[config.mk]
export PLATFORM = ihp-sg13g2
export DESIGN_NAME = card_shoe_dealer_flat
export DESIGN_NICKNAME = d
export VERILOG_FILES = /design/src/rtl/card_pkg.sv /design/src/rtl/card_shoe_dealer_if.sv /design/src/rtl/card_lfsr16.sv /design/src/rtl/card_shoe_dealer.sv /design/src/flat_wrapper.sv
export SDC_FILE = /design/constraint.sdc
export NUM_CORES = 1
export LEC_CHECK = 0
export ABC_AREA = 1
export BUFFER_PORTS_ARGS = -buffer_cell sg13g2_buf_2
export CORE_ASPECT_RATIO = 0.9
export CORE_MARGIN = 24
export CORE_UTILIZATION = 55
export CTS_CLUSTER_DIAMETER = 80
export CTS_CLUSTER_SIZE = 5
export DETAILED_ROUTE_END_ITERATION = 10
export GPL_TIMING_DRIVEN = 0
export HOLD_SLACK_MARGIN = 0.02
export PLACE_DENSITY = 0.78
export SYNTH_ARGS = -nofsm -noshare
export SYNTH_HDL_FRONTEND = slang
export SYNTH_SLANG_ARGS = --single-unit
[constraint.sdc]
create_clock -name clk -period 1.4 [get_ports clk]
set_input_delay 0.28 -clock clk [delete_from_list [all_inputs] [get_ports clk]]
set_output_delay 0.28 -clock clk [all_outputs]
set_load 0.01 [all_outputs]
[src/rtl/card_pkg.sv]
// Shared types and constants for the card shoe dealer: modes, card values,
// LFSR taps and the fixed scripts replayed by the scripted modes.
package card_pkg;

    typedef enum logic [2:0] {
        MODE_BASE      = 3'd0,
        MODE_SIMPLE    = 3'd1,
        MODE_DOUBLE    = 3'd2,
        MODE_BLACKJACK = 3'd3,
        MODE_SPLIT     = 3'd4
    } mode_e;

    typedef logic [3:0] card_val_t;

    localparam card_val_t ACE      = 4'd1;
    localparam card_val_t FACE_VAL = 4'd10;
    localparam card_val_t RANK_MAX = 4'd13;

    // Galois form of x^16+x^14+x^13+x^11+1, shifting right
    localparam logic [15:0] LFSR_TAPS = 16'hB400;

    // Indexed by mode value; unused rows pad illegal modes with empty cards
    localparam card_val_t SCRIPT [8][8] = '{
        '{4'd0,  4'd0,  4'd0, 4'd0, 4'd0, 4'd0, 4'd0, 4'd0},
        '{4'd10, 4'd8,  4'd4, 4'd6, 4'd4, 4'd0, 4'd0, 4'd0},
        '{4'd10, 4'd8,  4'd6, 4'd8, 4'd2, 4'd0, 4'd0, 4'd0},
        '{4'd10, 4'd1,  4'd8, 4'd9, 4'd0, 4'd0, 4'd0, 4'd0},
        '{4'd10, 4'd10, 4'd9, 4'd8, 4'd8, 4'd4, 4'd8, 4'd2},
        '{4'd0,  4'd0,  4'd0, 4'd0, 4'd0, 4'd0, 4'd0, 4'd0},
        '{4'd0,  4'd0,  4'd0, 4'd0, 4'd0, 4'd0, 4'd0, 4'd0},
        '{4'd0,  4'd0,  4'd0, 4'd0, 4'd0, 4'd0, 4'd0, 4'd0}
    };

    localparam logic [3:0] SCRIPT_LEN [8] = '{
        4'd0, 4'd5, 4'd5, 4'd4, 4'd8, 4'd0, 4'd0, 4'd0
    };

    function automatic logic mode_legal(input logic [2:0] m);
        return m <= MODE_SPLIT;
    endfunction

endpackage

[src/rtl/card_shoe_dealer_if.sv]
// Request/response bundle between the game FSM (master) and the dealer (slave).
interface card_shoe_dealer_if #(
    parameter int NUM_OUT = 4,
    parameter int DECKS   = 1
);
    localparam int CNT_W  = $clog2(NUM_OUT + 1);
    localparam int LEFT_W = $clog2(52 * DECKS + 1);

    logic                  deal_req;
    logic [CNT_W-1:0]      deal_cnt;
    logic [2:0]            mode;
    logic [4*NUM_OUT-1:0]  cards;
    logic                  deal_valid;
    logic                  busy;
    logic                  reshuffled;
    logic [LEFT_W-1:0]     cards_left;

    modport master (
        output deal_req, deal_cnt, mode,
        input  cards, deal_valid, busy, reshuffled, cards_left
    );

    modport slave (
        input  deal_req, deal_cnt, mode,
        output cards, deal_valid, busy, reshuffled, cards_left
    );

endinterface

[src/rtl/card_lfsr16.sv]
// Free-running 16-bit Galois LFSR; the low nibble is the rank candidate.
module card_lfsr16
    import card_pkg::*;
#(
    parameter logic [15:0] SEED = 16'hACE1
) (
    input  logic       clk,
    input  logic       reset_n,
    output logic [3:0] nibble
);

    logic [15:0] state;

    always_ff @(posedge clk or negedge reset_n) begin
        if (!reset_n) state <= SEED;
        else          state <= (state >> 1) ^ (state[0] ? LFSR_TAPS : 16'h0000);
    end

    assign nibble = state[3:0];

endmodule

[src/rtl/card_shoe_dealer.sv]
// Deals 1..NUM_OUT cards per request, either from a depleting multi-deck shoe
// sampled by an LFSR or from fixed per-mode scripts.
module card_shoe_dealer
    import card_pkg::*;
#(
    parameter int          NUM_OUT   = 4,
    parameter int          DECKS     = 1,
    parameter logic [15:0] LFSR_SEED = 16'hACE1
) (
    input  logic              clk,
    input  logic              reset_n,
    card_shoe_dealer_if.slave bus
);

    localparam int CNT_W  = $clog2(NUM_OUT + 1);
    localparam int LEFT_W = $clog2(52 * DECKS + 1);
    localparam int RANK_W = $clog2(4 * DECKS + 1);

    localparam logic [RANK_W-1:0] RANK_FULL = RANK_W'(4 * DECKS);
    localparam logic [LEFT_W-1:0] SHOE_FULL = LEFT_W'(52 * DECKS);

    typedef enum logic [2:0] {
        S_IDLE   = 3'd0,
        S_CHECK  = 3'd1,
        S_RESHUF = 3'd2,
        S_DRAW   = 3'd3,
        S_DONE   = 3'd4
    } state_e;

    state_e st, nxt;

    logic [NUM_OUT-1:0][3:0] cards;
    logic                    deal_valid;
    logic                    reshuffled;
    logic [LEFT_W-1:0]       cards_left;

    // Entries 0, 14 and 15 stay zero so the raw nibble can index directly
    logic [15:0][RANK_W-1:0] rank_cnt;
    logic [7:0][2:0]         ptr;
    logic [2:0]              lmode;
    logic [2:0]              prev_mode;
    logic [CNT_W-1:0]        n;
    logic [CNT_W-1:0]        idx;

    logic [3:0]  r;
    logic        accept, do_reshuf, take, finish;
    logic        base_ok;
    logic        is_base;
    card_val_t   draw_val;
    logic [2:0]  ptr_cur, ptr_nxt;
    logic [CNT_W-1:0] n_clamp;

    card_lfsr16 #(.SEED(LFSR_SEED)) u_lfsr (
        .clk     (clk),
        .reset_n (reset_n),
        .nibble  (r)
    );

    assign is_base  = (lmode == MODE_BASE);
    assign base_ok  = (r >= ACE) && (r <= RANK_MAX) && (rank_cnt[r] != '0);
    assign ptr_cur  = ptr[lmode];
    assign ptr_nxt  = ({1'b0, ptr_cur} == SCRIPT_LEN[lmode] - 4'd1) ? 3'd0 : ptr_cur + 3'd1;
    assign draw_val = is_base ? ((r > FACE_VAL) ? FACE_VAL : r) : SCRIPT[lmode][ptr_cur];

    always_comb begin
        n_clamp = bus.deal_cnt;
        if (bus.deal_cnt == '0)                      n_clamp = CNT_W'(1);
        else if (bus.deal_cnt > CNT_W'(NUM_OUT))     n_clamp = CNT_W'(NUM_OUT);
    end

    always_ff @(posedge clk or negedge reset_n) begin
        if (!reset_n) st <= S_IDLE;
        else          st <= nxt;
    end

    always_comb begin
        nxt       = st;
        accept    = 1'b0;
        do_reshuf = 1'b0;
        take      = 1'b0;
        finish    = 1'b0;
        case (st)
            S_IDLE: begin
                if (bus.deal_req) begin
                    accept = 1'b1;
                    nxt    = S_CHECK;
                end
            end
            S_CHECK: begin
                if (!mode_legal(lmode))                          nxt = S_DONE;
                else if (is_base && cards_left < LEFT_W'(n))     nxt = S_RESHUF;
                else                                             nxt = S_DRAW;
            end
            S_RESHUF: begin
                do_reshuf = 1'b1;
                nxt       = S_DRAW;
            end
            S_DRAW: begin
                take = !is_base || base_ok;
                if (take && (idx + CNT_W'(1)) == n) nxt = S_DONE;
            end
            S_DONE: begin
                finish = 1'b1;
                nxt    = S_IDLE;
            end
            default: nxt = S_IDLE;
        endcase
    end

    always_ff @(posedge clk or negedge reset_n) begin
        if (!reset_n) begin
            cards      <= '0;
            deal_valid <= 1'b0;
            reshuffled <= 1'b0;
            cards_left <= SHOE_FULL;
            for (int k = 0; k < 16; k++)
                rank_cnt[k] <= (k >= 1 && k <= 13) ? RANK_FULL : '0;
            ptr        <= '0;
            lmode      <= MODE_BASE;
            prev_mode  <= MODE_BASE;
            n          <= CNT_W'(1);
            idx        <= '0;
        end else begin
            deal_valid <= finish;
            reshuffled <= do_reshuf;

            if (accept) begin
                lmode <= bus.mode;
                n     <= n_clamp;
                idx   <= '0;
                cards <= '0;
                // An illegal request must leave the script history untouched
                if (mode_legal(bus.mode)) begin
                    prev_mode <= bus.mode;
                    if (bus.mode != prev_mode) ptr <= '0;
                end
            end

            if (do_reshuf) begin
                cards_left <= SHOE_FULL;
                for (int k = 0; k < 16; k++)
                    rank_cnt[k] <= (k >= 1 && k <= 13) ? RANK_FULL : '0;
            end

            if (take) begin
                cards[idx] <= draw_val;
                idx        <= idx + CNT_W'(1);
                if (is_base) begin
                    rank_cnt[r] <= rank_cnt[r] - RANK_W'(1);
                    cards_left  <= cards_left - LEFT_W'(1);
                end else begin
                    ptr[lmode] <= ptr_nxt;
                end
            end
        end
    end

    assign bus.cards      = cards;
    assign bus.deal_valid = deal_valid;
    assign bus.busy       = (st != S_IDLE);
    assign bus.reshuffled = reshuffled;
    assign bus.cards_left = cards_left;

endmodule

[src/flat_wrapper.sv]
// flat-port wrapper written by rule: the top's interface ports become plain ports
module card_shoe_dealer_flat import card_pkg::*;
#(
    parameter int          NUM_OUT   = 4,
    parameter int          DECKS     = 1,
    parameter logic [15:0] LFSR_SEED = 16'hACE1
)
  (clk, reset_n, bus_deal_req, bus_deal_cnt, bus_mode, bus_cards, bus_deal_valid, bus_busy, bus_reshuffled, bus_cards_left);
  card_shoe_dealer_if #(.NUM_OUT(NUM_OUT), .DECKS(DECKS)) bus_i ();
  input  logic clk;
  input  logic reset_n;
  input wire logic [$bits(bus_i.deal_req)-1:0] bus_deal_req;
  input wire logic [$bits(bus_i.deal_cnt)-1:0] bus_deal_cnt;
  input wire logic [$bits(bus_i.mode)-1:0] bus_mode;
  output wire logic [$bits(bus_i.cards)-1:0] bus_cards;
  output wire logic [$bits(bus_i.deal_valid)-1:0] bus_deal_valid;
  output wire logic [$bits(bus_i.busy)-1:0] bus_busy;
  output wire logic [$bits(bus_i.reshuffled)-1:0] bus_reshuffled;
  output wire logic [$bits(bus_i.cards_left)-1:0] bus_cards_left;
  assign bus_i.deal_req = bus_deal_req;
  assign bus_i.deal_cnt = bus_deal_cnt;
  assign bus_i.mode = bus_mode;
  assign bus_cards = bus_i.cards;
  assign bus_deal_valid = bus_i.deal_valid;
  assign bus_busy = bus_i.busy;
  assign bus_reshuffled = bus_i.reshuffled;
  assign bus_cards_left = bus_i.cards_left;
  card_shoe_dealer #(.NUM_OUT(NUM_OUT), .DECKS(DECKS), .LFSR_SEED(LFSR_SEED)) u_core (.clk(clk), .reset_n(reset_n), .bus(bus_i));
endmodule
==> results of run 1 <==
## synth_stat cells
master    count  area (µm²)
buf_16        2       90.72
nand4_1       9       97.98
nor3_2        2       32.66
a21oi_1      22       199.6
nor2b_1      41       372.0
nor4_1        1       10.89
a22oi_1       7       75.94
buf_1        14       101.6
mux2_1        1       18.14
nand2b_1      5       45.36
inv_2         3       21.77
o21ai_1      73       662.3
dfrbpq_1    127        6222
buf_2        16       145.2
nand2_1     193        1401
a21oi_2       3       43.55
nor2_1       95       689.5
nand3b_1      1       12.70
and2_1        1       9.072
xnor2_1       8       116.1
buf_8         4       94.35
nor3_1        7       63.50
nor2_2        9       97.98
nor2b_2       1       12.70
nand2_2      17       185.1
inv_1        71       386.5
xor2_1        4       58.06
buf_4         5       72.58
nand3_1      89       807.4
inv_4         3       32.66
a21o_1        3       38.10
## logic make-up after synthesis
logic type	after synthesis
DFF	127
muxes	1
AOI/OAI and AO/OA	108
xor gates and xnor gates	12
buffers and inverters	118
and+or+nand+nor	471
## final timing paths
kind | from | to | slack (ns)
worst min-delay path | bus_deal_cnt[1] | u_core.n[1] | 0.1
max in group asynchronous | reset_n | u_core.u_lfsr.state[10] | 0.39
worst max-delay path | u_core.u_lfsr.state[0] | u_core.bus.cards_left[4] | -0.37
min in group asynchronous | reset_n | u_core.bus.cards[10] | 0.33
worst max register to register | u_core.u_lfsr.state[0] | u_core.bus.cards_left[4] | -0.37
worst min register to register | u_core.u_lfsr.state[6] | u_core.u_lfsr.state[5] | 0.19
## cell type report
cell class / instances / share of cell area, %
Buffer: 36 / 3.400
Clock buffer: 50 / 9.567
Clock inverter: 1 / 0.03445
Inverter: 77 / 2.917
Multi-Input combinational cell: 592 / 33.61
Sequential cell: 127 / 39.47
Timing Repair Buffer: 157 / 11.00
## where the power goes
group | internal [mW] | total, mW | switching, mW
combinational | 1.75 | 4.02 | 2.27
clock | 3.39 | 4.73 | 1.34
sequential | 5.77 | 6.04 | 0.272
total | 10.9 | 14.8 | 3.88
## metal layers
metal / vias up / global-route usage [%]
Metal1: 3199 / -
Metal2: 2998 / 22.10
Metal3: 294 / 14.32
Metal4: 5 / 0.3830
Metal5: - / 0
## flip-flops by register name, summed over array words and instances, names as in the netlist, 3 cells and up
register and cells:
u_core.u_lfsr.state 16, u_core.idx 3, u_core.ptr 24, u_core.bus.cards_left 6, u_core.lmode 3, u_core.st 3
u_core.n 3, u_core.prev_mode 3, u_core.bus.cards 16, u_core.rank_cnt 48
## tightest hold or removal path: stages
cell and delay (ns):
buf_2 0.06, nand2_1 0.04, o21ai_1 0.04
## cells in the final DEF, fill, tap and decap left out, types with 22 or more instances in the layout
master | synthesis | routed
nand2_1 | 193 | 143
dfrbpq_1 | 127 | 119
buf_1 | 14 | 92
nand3_1 | 89 | 89
nor2_1 | 95 | 80
o21ai_1 | 73 | 73
inv_1 | 71 | 67
nand2_2 | 17 | 67
buf_2 | 16 | 59
buf_8 | 4 | 56
nor2b_1 | 41 | 39
buf_16 | 2 | 24
nor2_2 | 9 | 24
a21oi_1 | 22 | 22
## repair_timing
item / in CTS / in global routing
setup endpoints to repair: 100 / 101
pin swaps: 22 / 16
hold buffers: 0 / 0
resized for setup: 96 / 74
setup buffers: 69 / 36
==> metrics.cfg, run 1 <==
[min_path]
hp-class = input port to flop
min_path_cells = 3

[timing]
relSlewSlack_pct = 88.73
hold_viol = 0
clock_skew_ns = 0.006483
setup_slack_ns = -0.3723
worst_pin_slew_ns = 0.2825
max_freq_mhz = 564.2
whs_ns = 0.09979
period_minus_slack_ns = 1.772
timing.final.crit_share_pct = 126.6
finalMaxSlewViolations = 0
setup_tns_ns = -21.90
rsz0062_at_grt = true
setup_viol = 93
drv_fanout = 1

[die]
n_tap_cell = 0
die_area_mm2 = 0.03884
start_util_pct = 57.20
row_count = 36
die_w_um = 205.1
io_pins = 34
die_h_um = 189.4
core_area_mm2 = 0.02136

[clock_network]
tritoncts = built
clk_pin_slew_ns = 0.02
cts.htree.levels = 5
clock_latency_ns = 0.36
cts_buffer_depth = 3
clock_sinks = 127
root_buffer = buf_8
cts_made_buffers = 49

[yosys]
synth-seq-cells = 127
syn_inst = 837
synth_compound_area_share_pct = 8.345
synth_comb_area_leader = simple AND/OR/NAND/NOR gates
synthMuxAreaShare_pct = 0.1485
syn_area_mm2 = 0.01222
synth_area_per_cell_um2 = 14.60
synth_nets = 846
synth_xor_area_share_pct = 1.426
yosys.area_share.simple_pct = 31.41
synth_warnings = 1
synth_cell_types = 31
ys_seq_area_share_pct = 50.93

[setup_path]
crit_type = flop to flop
path_depth = 18
crit_slowest_cell = dfrbpq_2
cp_data_arrival_time_ns = 2.00
critPathMostFrequentCell = nand2_2
slowest_delay_ns = 0.24
critPathBufInv = 7
path_cells = buf_2, buf_8, nand2_2, nand3_1, nand2_1, nand2_2, nand2_2, nor2_2, nand3_1, nand2_2, a21oi_2, buf_8, buf_16, buf_16, buf_1, buf_8, nand3_1, o21ai_1
worstPathRequired_ns = 1.63
end_kind = flop
r2r_cells = 18
cp_max_fo = 8
critPathTopFamily = buffers and inverters
worstSetupStartpointType = flop

[global_route]
grt_pass1_wl_mm = 40.92
grt_use_total_pct = 8.993
grt_overflow = 0
grt_pass1_vias = 6232
grt_max_degree = 17
grt_antenna_before_repair = 0

[place]
dp.cells = 922
placed_area_mm2 = 0.01294
hpwl_mm = 17.47
place_congestion = 0.4763
portBuffers = 33
dp_slack_ns = -1.064

[final_layout]
final_cells = 1040
area_growth_pct = 29.32
final_util_pct = 73.96
diodes = 0
drive_gt1_share_pct = 26.15
final_nets = 1049
stdcell_area_mm2 = 0.01580
fillerInstances = 857
seqCellArea_mm2 = 0.006236
multi_input_area_mm2 = 0.005309

[route]
top_layer_used = Metal5
ant_nets = 0
first_pass_iters = 5
wl_per_cell_um = 25.98
vias = 6496
wl_mm = 27.02
wl_metal2_mm = 13.43
vias_per_cell = 6.246
wl_metal3_mm = 11.88
drcViolationCount = 0
drtIter0Drc = 533
route.metal4.wl_mm = 1.656

[run]
cap_viol_max_count = 0

[pwr]
p_per_area_mw_per_mm2 = 936.5
ir_worst_vdd_uv = 24470
p_leak_nw = 493.1
power_mw = 14.80

[run_status]
violations = max-fanout violations, negative setup slack
status = finished with violations

Power figures use the tool's default switching activity.
==> inputs of run 2 (changes only) <==
--- a/config.mk
+++ b/config.mk
@@ -5,17 +5,18 @@
 export SDC_FILE = /design/constraint.sdc
 export NUM_CORES = 1
 export LEC_CHECK = 0
-export ABC_AREA = 1
 export BUFFER_PORTS_ARGS = -buffer_cell sg13g2_buf_2
 export CORE_ASPECT_RATIO = 0.9
 export CORE_MARGIN = 24
 export CORE_UTILIZATION = 55
+export CTS_BUF_LIST = sg13g2_buf_4 sg13g2_buf_8 sg13g2_buf_16
 export CTS_CLUSTER_DIAMETER = 80
 export CTS_CLUSTER_SIZE = 5
 export DETAILED_ROUTE_END_ITERATION = 10
 export GPL_TIMING_DRIVEN = 0
 export HOLD_SLACK_MARGIN = 0.02
 export PLACE_DENSITY = 0.78
+export SLEW_MARGIN = 40
 export SYNTH_ARGS = -nofsm -noshare
 export SYNTH_HDL_FRONTEND = slang
 export SYNTH_SLANG_ARGS = --single-unit
==> run 2 against run 1 <==
Compared with the run above: the flow still finishes with violations (max-fanout violations, negative setup slack); largest power group unchanged; combinational power grew 4%; clock-buffer cell count shrank 1; largest cell class unchanged; highest routed layer is now Metal4; first-iteration DRC count shrank 20%; clock power is essentially flat.
==> metrics.cfg, run 2 <==
[die]
row_count = 37  ; was 36
start_util_pct = 56.13  ; was 57.20%
die_area_mm2 = 0.03928  ; was 0.03884 mm²
die_w_um = 206.3  ; was 205.1 µm
n_tap_cell = 0  ; unchanged
core_area_mm2 = 0.02209  ; was 0.02136 mm²
die_h_um = 190.4  ; was 189.4 µm
io_pins = 34  ; unchanged

[yosys]
synth_area_leader_cell = dfrbpq_1  ; unchanged
ys_seq_area_share_pct = 50.18  ; was 50.93%
syn_inst = 647  ; was 837
synth_warnings = 1  ; unchanged
synth_top_area_share_pct = 50.18  ; was 50.93%
synth-seq-cells = 127  ; unchanged
synth_nets = 656  ; was 846
synthTopCellsByArea = dfrbpq_1 50%, mux2_1 11%, and2_1 5.6%  ; was dfrbpq_1 51%, nand2_1 11%, nand3_1 6.6%
synth_area_per_cell_um2 = 19.16  ; was 14.60 µm²
synth_most_common_cell = dfrbpq_1  ; was nand2_1
synthTopCellsByCount = 127 x dfrbpq_1, 76 x and2_1, 73 x mux2_1  ; was 193 x nand2_1, 127 x dfrbpq_1, 95 x nor2_1
syn_area_mm2 = 0.01240  ; was 0.01222 mm²
synth_cell_types = 37  ; was 31
yosys_most_used_dff = dfrbpq_1  ; unchanged

[setup_path]
critPathMostFrequentCell = buf_16  ; was nand2_2
cp_max_fo = 8  ; unchanged
path_cells = buf_16, buf_16, mux4_1, mux2_1, or2_1, a221oi_1, buf_8, buf_16, buf_16, a21o_2, mux2_1  ; was buf_2, buf_8, nand2_2, nand3_1, nand2_1, nand2_2, nand2_2, nor2_2, nand3_1, nand2_2, a21oi_2, buf_8, buf_16, buf_16, buf_1, buf_8, nand3_1, o21ai_1
rrSetupSlack_ns = -0.42  ; was -0.37 ns
r2r_cells = 11  ; was 18
crit_slowest_cell = mux4_1  ; was dfrbpq_2
worstPathRequired_ns = 1.64  ; was 1.63 ns
rr_startpoint = u_core.u_lfsr.state[0]  ; unchanged
end_kind = flop  ; unchanged
cp_data_arrival_time_ns = 2.06  ; was 2.00 ns
worstSetupStartpointType = flop  ; unchanged
critPathBufInv = 5  ; was 7
crit_type = flop to flop  ; unchanged
worstReg2RegEnd = u_core.rank_cnt[28]  ; was u_core.bus.cards_left[4]
slowest_delay_ns = 0.27  ; was 0.24 ns
critPathTopFamily = multiplexers  ; was buffers and inverters

[route]
vias = 5659  ; was 6496
first_pass_iters = 4  ; was 5
route.metal4.wl_mm = 1.842  ; was 1.656 mm
wl_metal3_mm = 11.13  ; was 11.88 mm
wl_per_cell_um = 31.06  ; was 25.98 µm
ant_nets = 0  ; unchanged
top_layer_used = Metal4  ; was Metal5
vias_per_cell = 6.835  ; was 6.246
drcViolationCount = 0  ; unchanged
drtIter0Drc = 426  ; was 533
wl_mm = 25.72  ; was 27.02 mm
wl_metal2_mm = 12.74  ; was 13.43 mm

[final_layout]
area_growth_pct = 25.03  ; was 29.32%
layout_common_cells = 125 x dfrbpq_1, 87 x buf_1, 75 x and2_1, 73 x mux2_1, 57 x buf_2  ; was 143 x nand2_1, 119 x dfrbpq_1, 92 x buf_1, 89 x nand3_1, 80 x nor2_1
diodes = 0  ; unchanged
multi_input_area_mm2 = 0.005518  ; was 0.005309 mm²
layout_commonest_cell = dfrbpq_1  ; was nand2_1
reg_top3 = u_core.rank_cnt: 48 flops, u_core.ptr: 24 flops  ; unchanged
seqCellArea_mm2 = 0.006225  ; was 0.006236 mm²
drive_gt1_share_pct = 21.62  ; was 26.15%
fillerInstances = 886  ; was 857
largest_register_ffs = 48  ; unchanged
largest_register = u_core.rank_cnt  ; unchanged
final_nets = 837  ; was 1049
stdcell_area_mm2 = 0.01550  ; was 0.01580 mm²

[clock_network]
clock_sinks = 127  ; unchanged
cts_made_buffers = 49  ; unchanged
tritoncts = built  ; unchanged
postCtsHoldBufs = 0  ; unchanged
clock_latency_ns = 0.37  ; was 0.36 ns
clk_pin_slew_ns = 0.02  ; about the same
cts_buffer_depth = 3  ; unchanged
cts.htree.levels = 5  ; unchanged
root_buffer = buf_8  ; unchanged

[timing]
relSlewSlack_pct = 88.66  ; was 88.73%
rsz0062_at_grt = true  ; unchanged
setup_viol = 67  ; was 93
timing.final.crit_share_pct = 129.9  ; was 126.6%
finalMaxSlewViolations = 0  ; unchanged
hold_viol = 0  ; unchanged
max_freq_mhz = 549.8  ; was 564.2 MHz
whs_ns = 0.1001  ; was 0.09979 ns
worst_pin_slew_ns = 0.2845  ; was 0.2825 ns
drv_fanout = 1  ; unchanged
clock_skew_ns = 0.007076  ; was 0.006483 ns
period_minus_slack_ns = 1.819  ; was 1.772 ns
setup_slack_ns = -0.4189  ; was -0.3723 ns

[run]
cap_viol_max_count = 0  ; unchanged

[run_status]
violations = max-fanout violations, negative setup slack  ; unchanged
status = finished with violations  ; unchanged

[min_path]
hp-class = input port to flop  ; unchanged
min_path_cells = 3  ; unchanged
whs_endpoint = u_core.n[1]  ; unchanged
min_from = bus_deal_cnt[1]  ; unchanged

[place]
placed_area_mm2 = 0.01310  ; was 0.01294 mm²
hpwl_mm = 17.22  ; was 17.47 mm
portBuffers = 32  ; was 33
place_congestion = 0.5261  ; was 0.4763

[pwr]
power_mw = 15.21  ; was 14.80 mW
ir_worst_vdd_uv = 10740  ; was 24470 µV
p_leak_nw = 560.2  ; was 493.1 nW
p_per_area_mw_per_mm2 = 981.2  ; was 936.5 mW/mm²

[global_route]
grt_use_total_pct = 8.851  ; was 8.993%
grt_pass1_vias = 5766  ; was 6232
grt_pass1_wl_mm = 40.31  ; was 40.92 mm
grt_antenna_before_repair = 0  ; unchanged
grt_overflow = 0  ; unchanged
grt_max_degree = 17  ; unchanged

-- run 2: changes by cell type after synthesis, moves of 15 or more --
cell and change:
and2_1 +75, nand2_2 -15, o21ai_1 -37, mux2_1 +72, mux4_1 +18, nand3_1 -54, nand2_1 -159, inv_1 -44
nor2_1 -69, nor2b_1 -31, a21o_1 +15
-- run 2: tightest hold or removal path, delay by kind of cell --
family	cells	cell delay [ns]
AOI/OAI and AO/OA	1	0.05
and+or+nand+nor	1	0.04
buffers and inverters	1	0.06
-- run 2: layout make-up --
class	instances	share of cell area, %
inverter	28	1.007
timing repair buffer	134	9.435
multi-input combinational	444	35.60
clock inverter	2	0.07023
sequential	127	40.16
clock buffer	49	9.704
buffer	44	4.027
-- run 2: how the worst max path moves through the flow --
stage | from | end | depth (start not counted)
after global routing | u_core.u_lfsr.state[0] | u_core.rank_cnt[28] | 11
after floorplan | u_core.u_lfsr.state[0] | u_core.rank_cnt[16] | 9
after detailed placement | u_core.u_lfsr.state[0] | u_core.rank_cnt[24] | 12
after global placement | reset_n | u_core.ptr[2] | 1
final | u_core.u_lfsr.state[0] | u_core.rank_cnt[28] | 11
after CTS | u_core.u_lfsr.state[0] | u_core.rank_cnt[28] | 11
-- run 2: metal layers --
metal | track usage, % | up-vias
Metal1 | - | 2739
Metal4 | 0.3259 | 0
Metal5 | 0 | -
Metal3 | 13.88 | 284
Metal2 | 22.09 | 2636
-- run 2: through the flow --
step	util [%]	cells	TNS (ns)	setup WS [ns]
floorplan	-	647	-5.201	-0.1260
global placement	57.52	679	-90.81	-0.6156
detailed placement	59.30	733	-72.56	-1.081
CTS	69.11	814	-22.06	-0.4010
global route	70.18	828	-30.42	-0.4977
finish	70.18	828	-25.57	-0.4189
-- run 2: cell families after synthesis --
family                    synth area share [%]
xor gates and xnor gates                 1.522
DFF                                      50.18
muxes                                    16.22
AOI/OAI and AO/OA                        8.413
buffers and inverters                    5.986
and+or+nand+nor                          17.68
-- run 2: repair_timing --
action / 4_1_cts / 5_1_grt
resized for setup: 60 / 27
setup buffers: 30 / 20
endpoints found under the hold margin: 0 / 0
setup endpoints to repair: 101 / 89
pin swaps: 15 / 17
-- run 2: power breakdown --
part,switching (mW),total [mW],internal [mW]
Combinational,2.21,4.20,1.99
Sequential,0.328,6.25,5.92
Clock,1.37,4.75,3.38
==> inputs of run 3 (changes only) <==
--- a/config.mk
+++ b/config.mk
@@ -16,6 +16,7 @@
 export GPL_TIMING_DRIVEN = 0
 export HOLD_SLACK_MARGIN = 0.02
 export PLACE_DENSITY = 0.78
+export REMOVE_ABC_BUFFERS = 1
 export SLEW_MARGIN = 40
 export SYNTH_ARGS = -nofsm -noshare
 export SYNTH_HDL_FRONTEND = slang
==> run 3 against run 2 <==
Compared with the run above: the run still ends with max-fanout violations, negative setup slack unresolved; flip-flop and latch count is the same; first-iteration DRC count up 26%; clock power about the same; via count fell by 1.5%; highest routed layer is now Metal5.
==> metrics.cfg, run 3 (synthesis gave the netlist of run 2 again) <==
[run_status]
status = finished with violations  ; unchanged
violations = max-fanout violations, negative setup slack  ; unchanged

[global_route]
gr-max-usage-layer = Metal2  ; unchanged
grt_use_total_pct = 8.538  ; was 8.851%
grt_max_degree = 17  ; unchanged
grt_pass1_vias = 5627  ; was 5766
grt_overflow = 0  ; unchanged
grt_pass1_wl_mm = 38.74  ; was 40.31 mm
use_metal4_pct = 0.3372  ; was 0.3259%
use_metal2_pct = 21.40  ; was 22.09%
grt_antenna_before_repair = 0  ; unchanged
grt_util_metal3_pct = 13.31  ; was 13.88%

[timing]
rsz0062_at_grt = true  ; unchanged
hold_viol = 0  ; unchanged
period_minus_slack_ns = 1.699  ; was 1.819 ns
setup_viol = 68  ; was 67
finalMaxSlewViolations = 0  ; unchanged
setup_slack_ns = -0.2990  ; was -0.4189 ns
max_freq_mhz = 588.6  ; was 549.8 MHz
worst_pin_slew_ns = 0.5128  ; was 0.2845 ns
clock_skew_ns = 0.01170  ; was 0.007076 ns
drv_fanout = 1  ; unchanged
timing.final.crit_share_pct = 121.4  ; was 129.9%
relSlewSlack_pct = 79.55  ; was 88.66%

[die]
start_util_pct = 56.13  ; unchanged
io_pins = 34  ; unchanged
core_area_mm2 = 0.02209  ; unchanged
die_area_mm2 = 0.03928  ; unchanged
die_w_um = 206.3  ; unchanged
n_tap_cell = 0  ; unchanged
row_count = 37  ; unchanged
die_h_um = 190.4  ; unchanged

[setup_path]
cp_data_arrival_time_ns = 1.95  ; was 2.06 ns
end_kind = flop  ; unchanged
worstSetupStartpointType = flop  ; unchanged
cp_max_fo = 8  ; unchanged
worstPathRequired_ns = 1.65  ; was 1.64 ns
crit_type = flop to flop  ; unchanged

[route]
ant_nets = 0  ; unchanged
first_pass_iters = 5  ; was 4
drtIter0Drc = 535  ; was 426
vias = 5574  ; was 5659
wl_mm = 25.17  ; was 25.72 mm
wl_per_cell_um = 31.30  ; was 31.06 µm
vias_per_cell = 6.933  ; was 6.835
drcViolationCount = 0  ; unchanged

[clock_network]
postCtsHoldBufs = 0  ; unchanged
clock_latency_ns = 0.37  ; about the same
tritoncts = built  ; unchanged
cts.htree.levels = 5  ; unchanged
cts_made_buffers = 49  ; unchanged
clk_pin_slew_ns = 0.03  ; was 0.02 ns
root_buffer = buf_8  ; unchanged
clock_sinks = 127  ; unchanged
cts_buffer_depth = 3  ; unchanged

[min_path]
hp-class = input port to flop  ; unchanged

[final_layout]
area_growth_pct = 21.48  ; was 25.03%
diodes = 0  ; unchanged
largest_register_ffs = 48  ; unchanged
layout_commonest_cell = dfrbpq_1  ; unchanged
reg_top3 = u_core.rank_cnt: 48 flops, u_core.ptr: 24 flops  ; unchanged
drive_gt1_share_pct = 20.65  ; was 21.62%
fillerInstances = 937  ; was 886
largest_register = u_core.rank_cnt  ; unchanged
layout_common_cells = 121 x dfrbpq_1, 82 x buf_1, 75 x and2_1, 73 x mux2_1, 51 x buf_8  ; was 125 x dfrbpq_1, 87 x buf_1, 75 x and2_1, 73 x mux2_1, 57 x buf_2
stdcell_area_mm2 = 0.01506  ; was 0.01550 mm²
final_nets = 814  ; was 837

[place]
place_congestion = 0.5058  ; was 0.5261
portBuffers = 33  ; was 32
hpwl_mm = 16.70  ; was 17.22 mm
placed_area_mm2 = 0.01264  ; was 0.01310 mm²

[run]
cap_viol_max_count = 0  ; unchanged

[pwr]
ir_worst_vdd_uv = 18420  ; was 10740 µV
p_leak_nw = 577.0  ; was 560.2 nW
p_per_area_mw_per_mm2 = 1008  ; was 981.2 mW/mm²
power_mw = 15.18  ; was 15.21 mW

run 3: changes by cell type in the layout (fill, tap and decap cells not counted), sizes merged:
cell | previous run | this run
buf | 227 | 204
inv | 30 | 29
run 3: metrics by stage:
stage	instances	hold WS, ns	util (%)	setup TNS, ns	worst slack, ns
6_report	804	0.1042	68.19	-17.21	-0.2990
5_1_grt	804	0.09751	68.19	-23.64	-0.3941
4_1_cts	785	0.09212	66.87	-14.41	-0.2576
3_5_place_dp	705	0.1860	57.23	-76.91	-1.166
3_3_place_gp	632	0.1883	54.83	-237.05	-2.089
2_1_floorplan	599	0.1836	-	-92.31	-1.322
run 3: final timing paths:
path	start	to	slack, ns	cells past startpoint
setup / recovery	u_core.u_lfsr.state[0]	u_core.rank_cnt[12]	-0.30	10
hold / removal	bus_deal_cnt[1]	u_core.n[1]	0.10	3
setup reg to reg	u_core.u_lfsr.state[0]	u_core.rank_cnt[12]	-0.30	10
hold reg to reg	u_core.u_lfsr.state[9]	u_core.u_lfsr.state[8]	0.19	0
max in group asynchronous	reset_n	u_core.rank_cnt[45]	0.51	4
min in group asynchronous	reset_n	u_core.st[1]	0.27	2
run 3: repair_timing:
item                                    in CTS  in global routing
gates cloned                                 0                  0
resized for setup                           81                 26
endpoints found under the setup margin      95                 88
pin swaps                                   19                 13
setup buffers                               33                 23
run 3: report_power, final:
group          internal [mW]  switching, mW
clock                   3.38           1.38
sequential              5.93          0.364
combinational           1.96           2.16
total                   11.3           3.91
run 3: routing by layer:
layer	up-vias	wire [µm]
Metal4	4	1393
Metal5	-	11
Metal2	2641	12580
Metal3	250	11180
Metal1	2679	-
run 3: area by class of cell:
cell class	count	area, µm²	share of cell area [%]
Multi-Input combinational cell	444	5527	36.69
Clock buffer	49	1504	9.987
Sequential cell	127	6232	41.38
Inverter	28	157.9	1.048
Clock inverter	1	5.443	0.03614
Timing Repair Buffer	155	1635	10.85
run 3: worst max-delay path: stages (launching register included):
cell and delay [ns]:
dfrbpq_2 0.22, buf_8 0.11, mux4_1 0.26, mux2_1 0.13, or2_1 0.10, a221oi_1 0.18
buf_2 0.16, buf_8 0.10, buf_1 0.07, a21oi_2 0.09, mux2_1 0.16
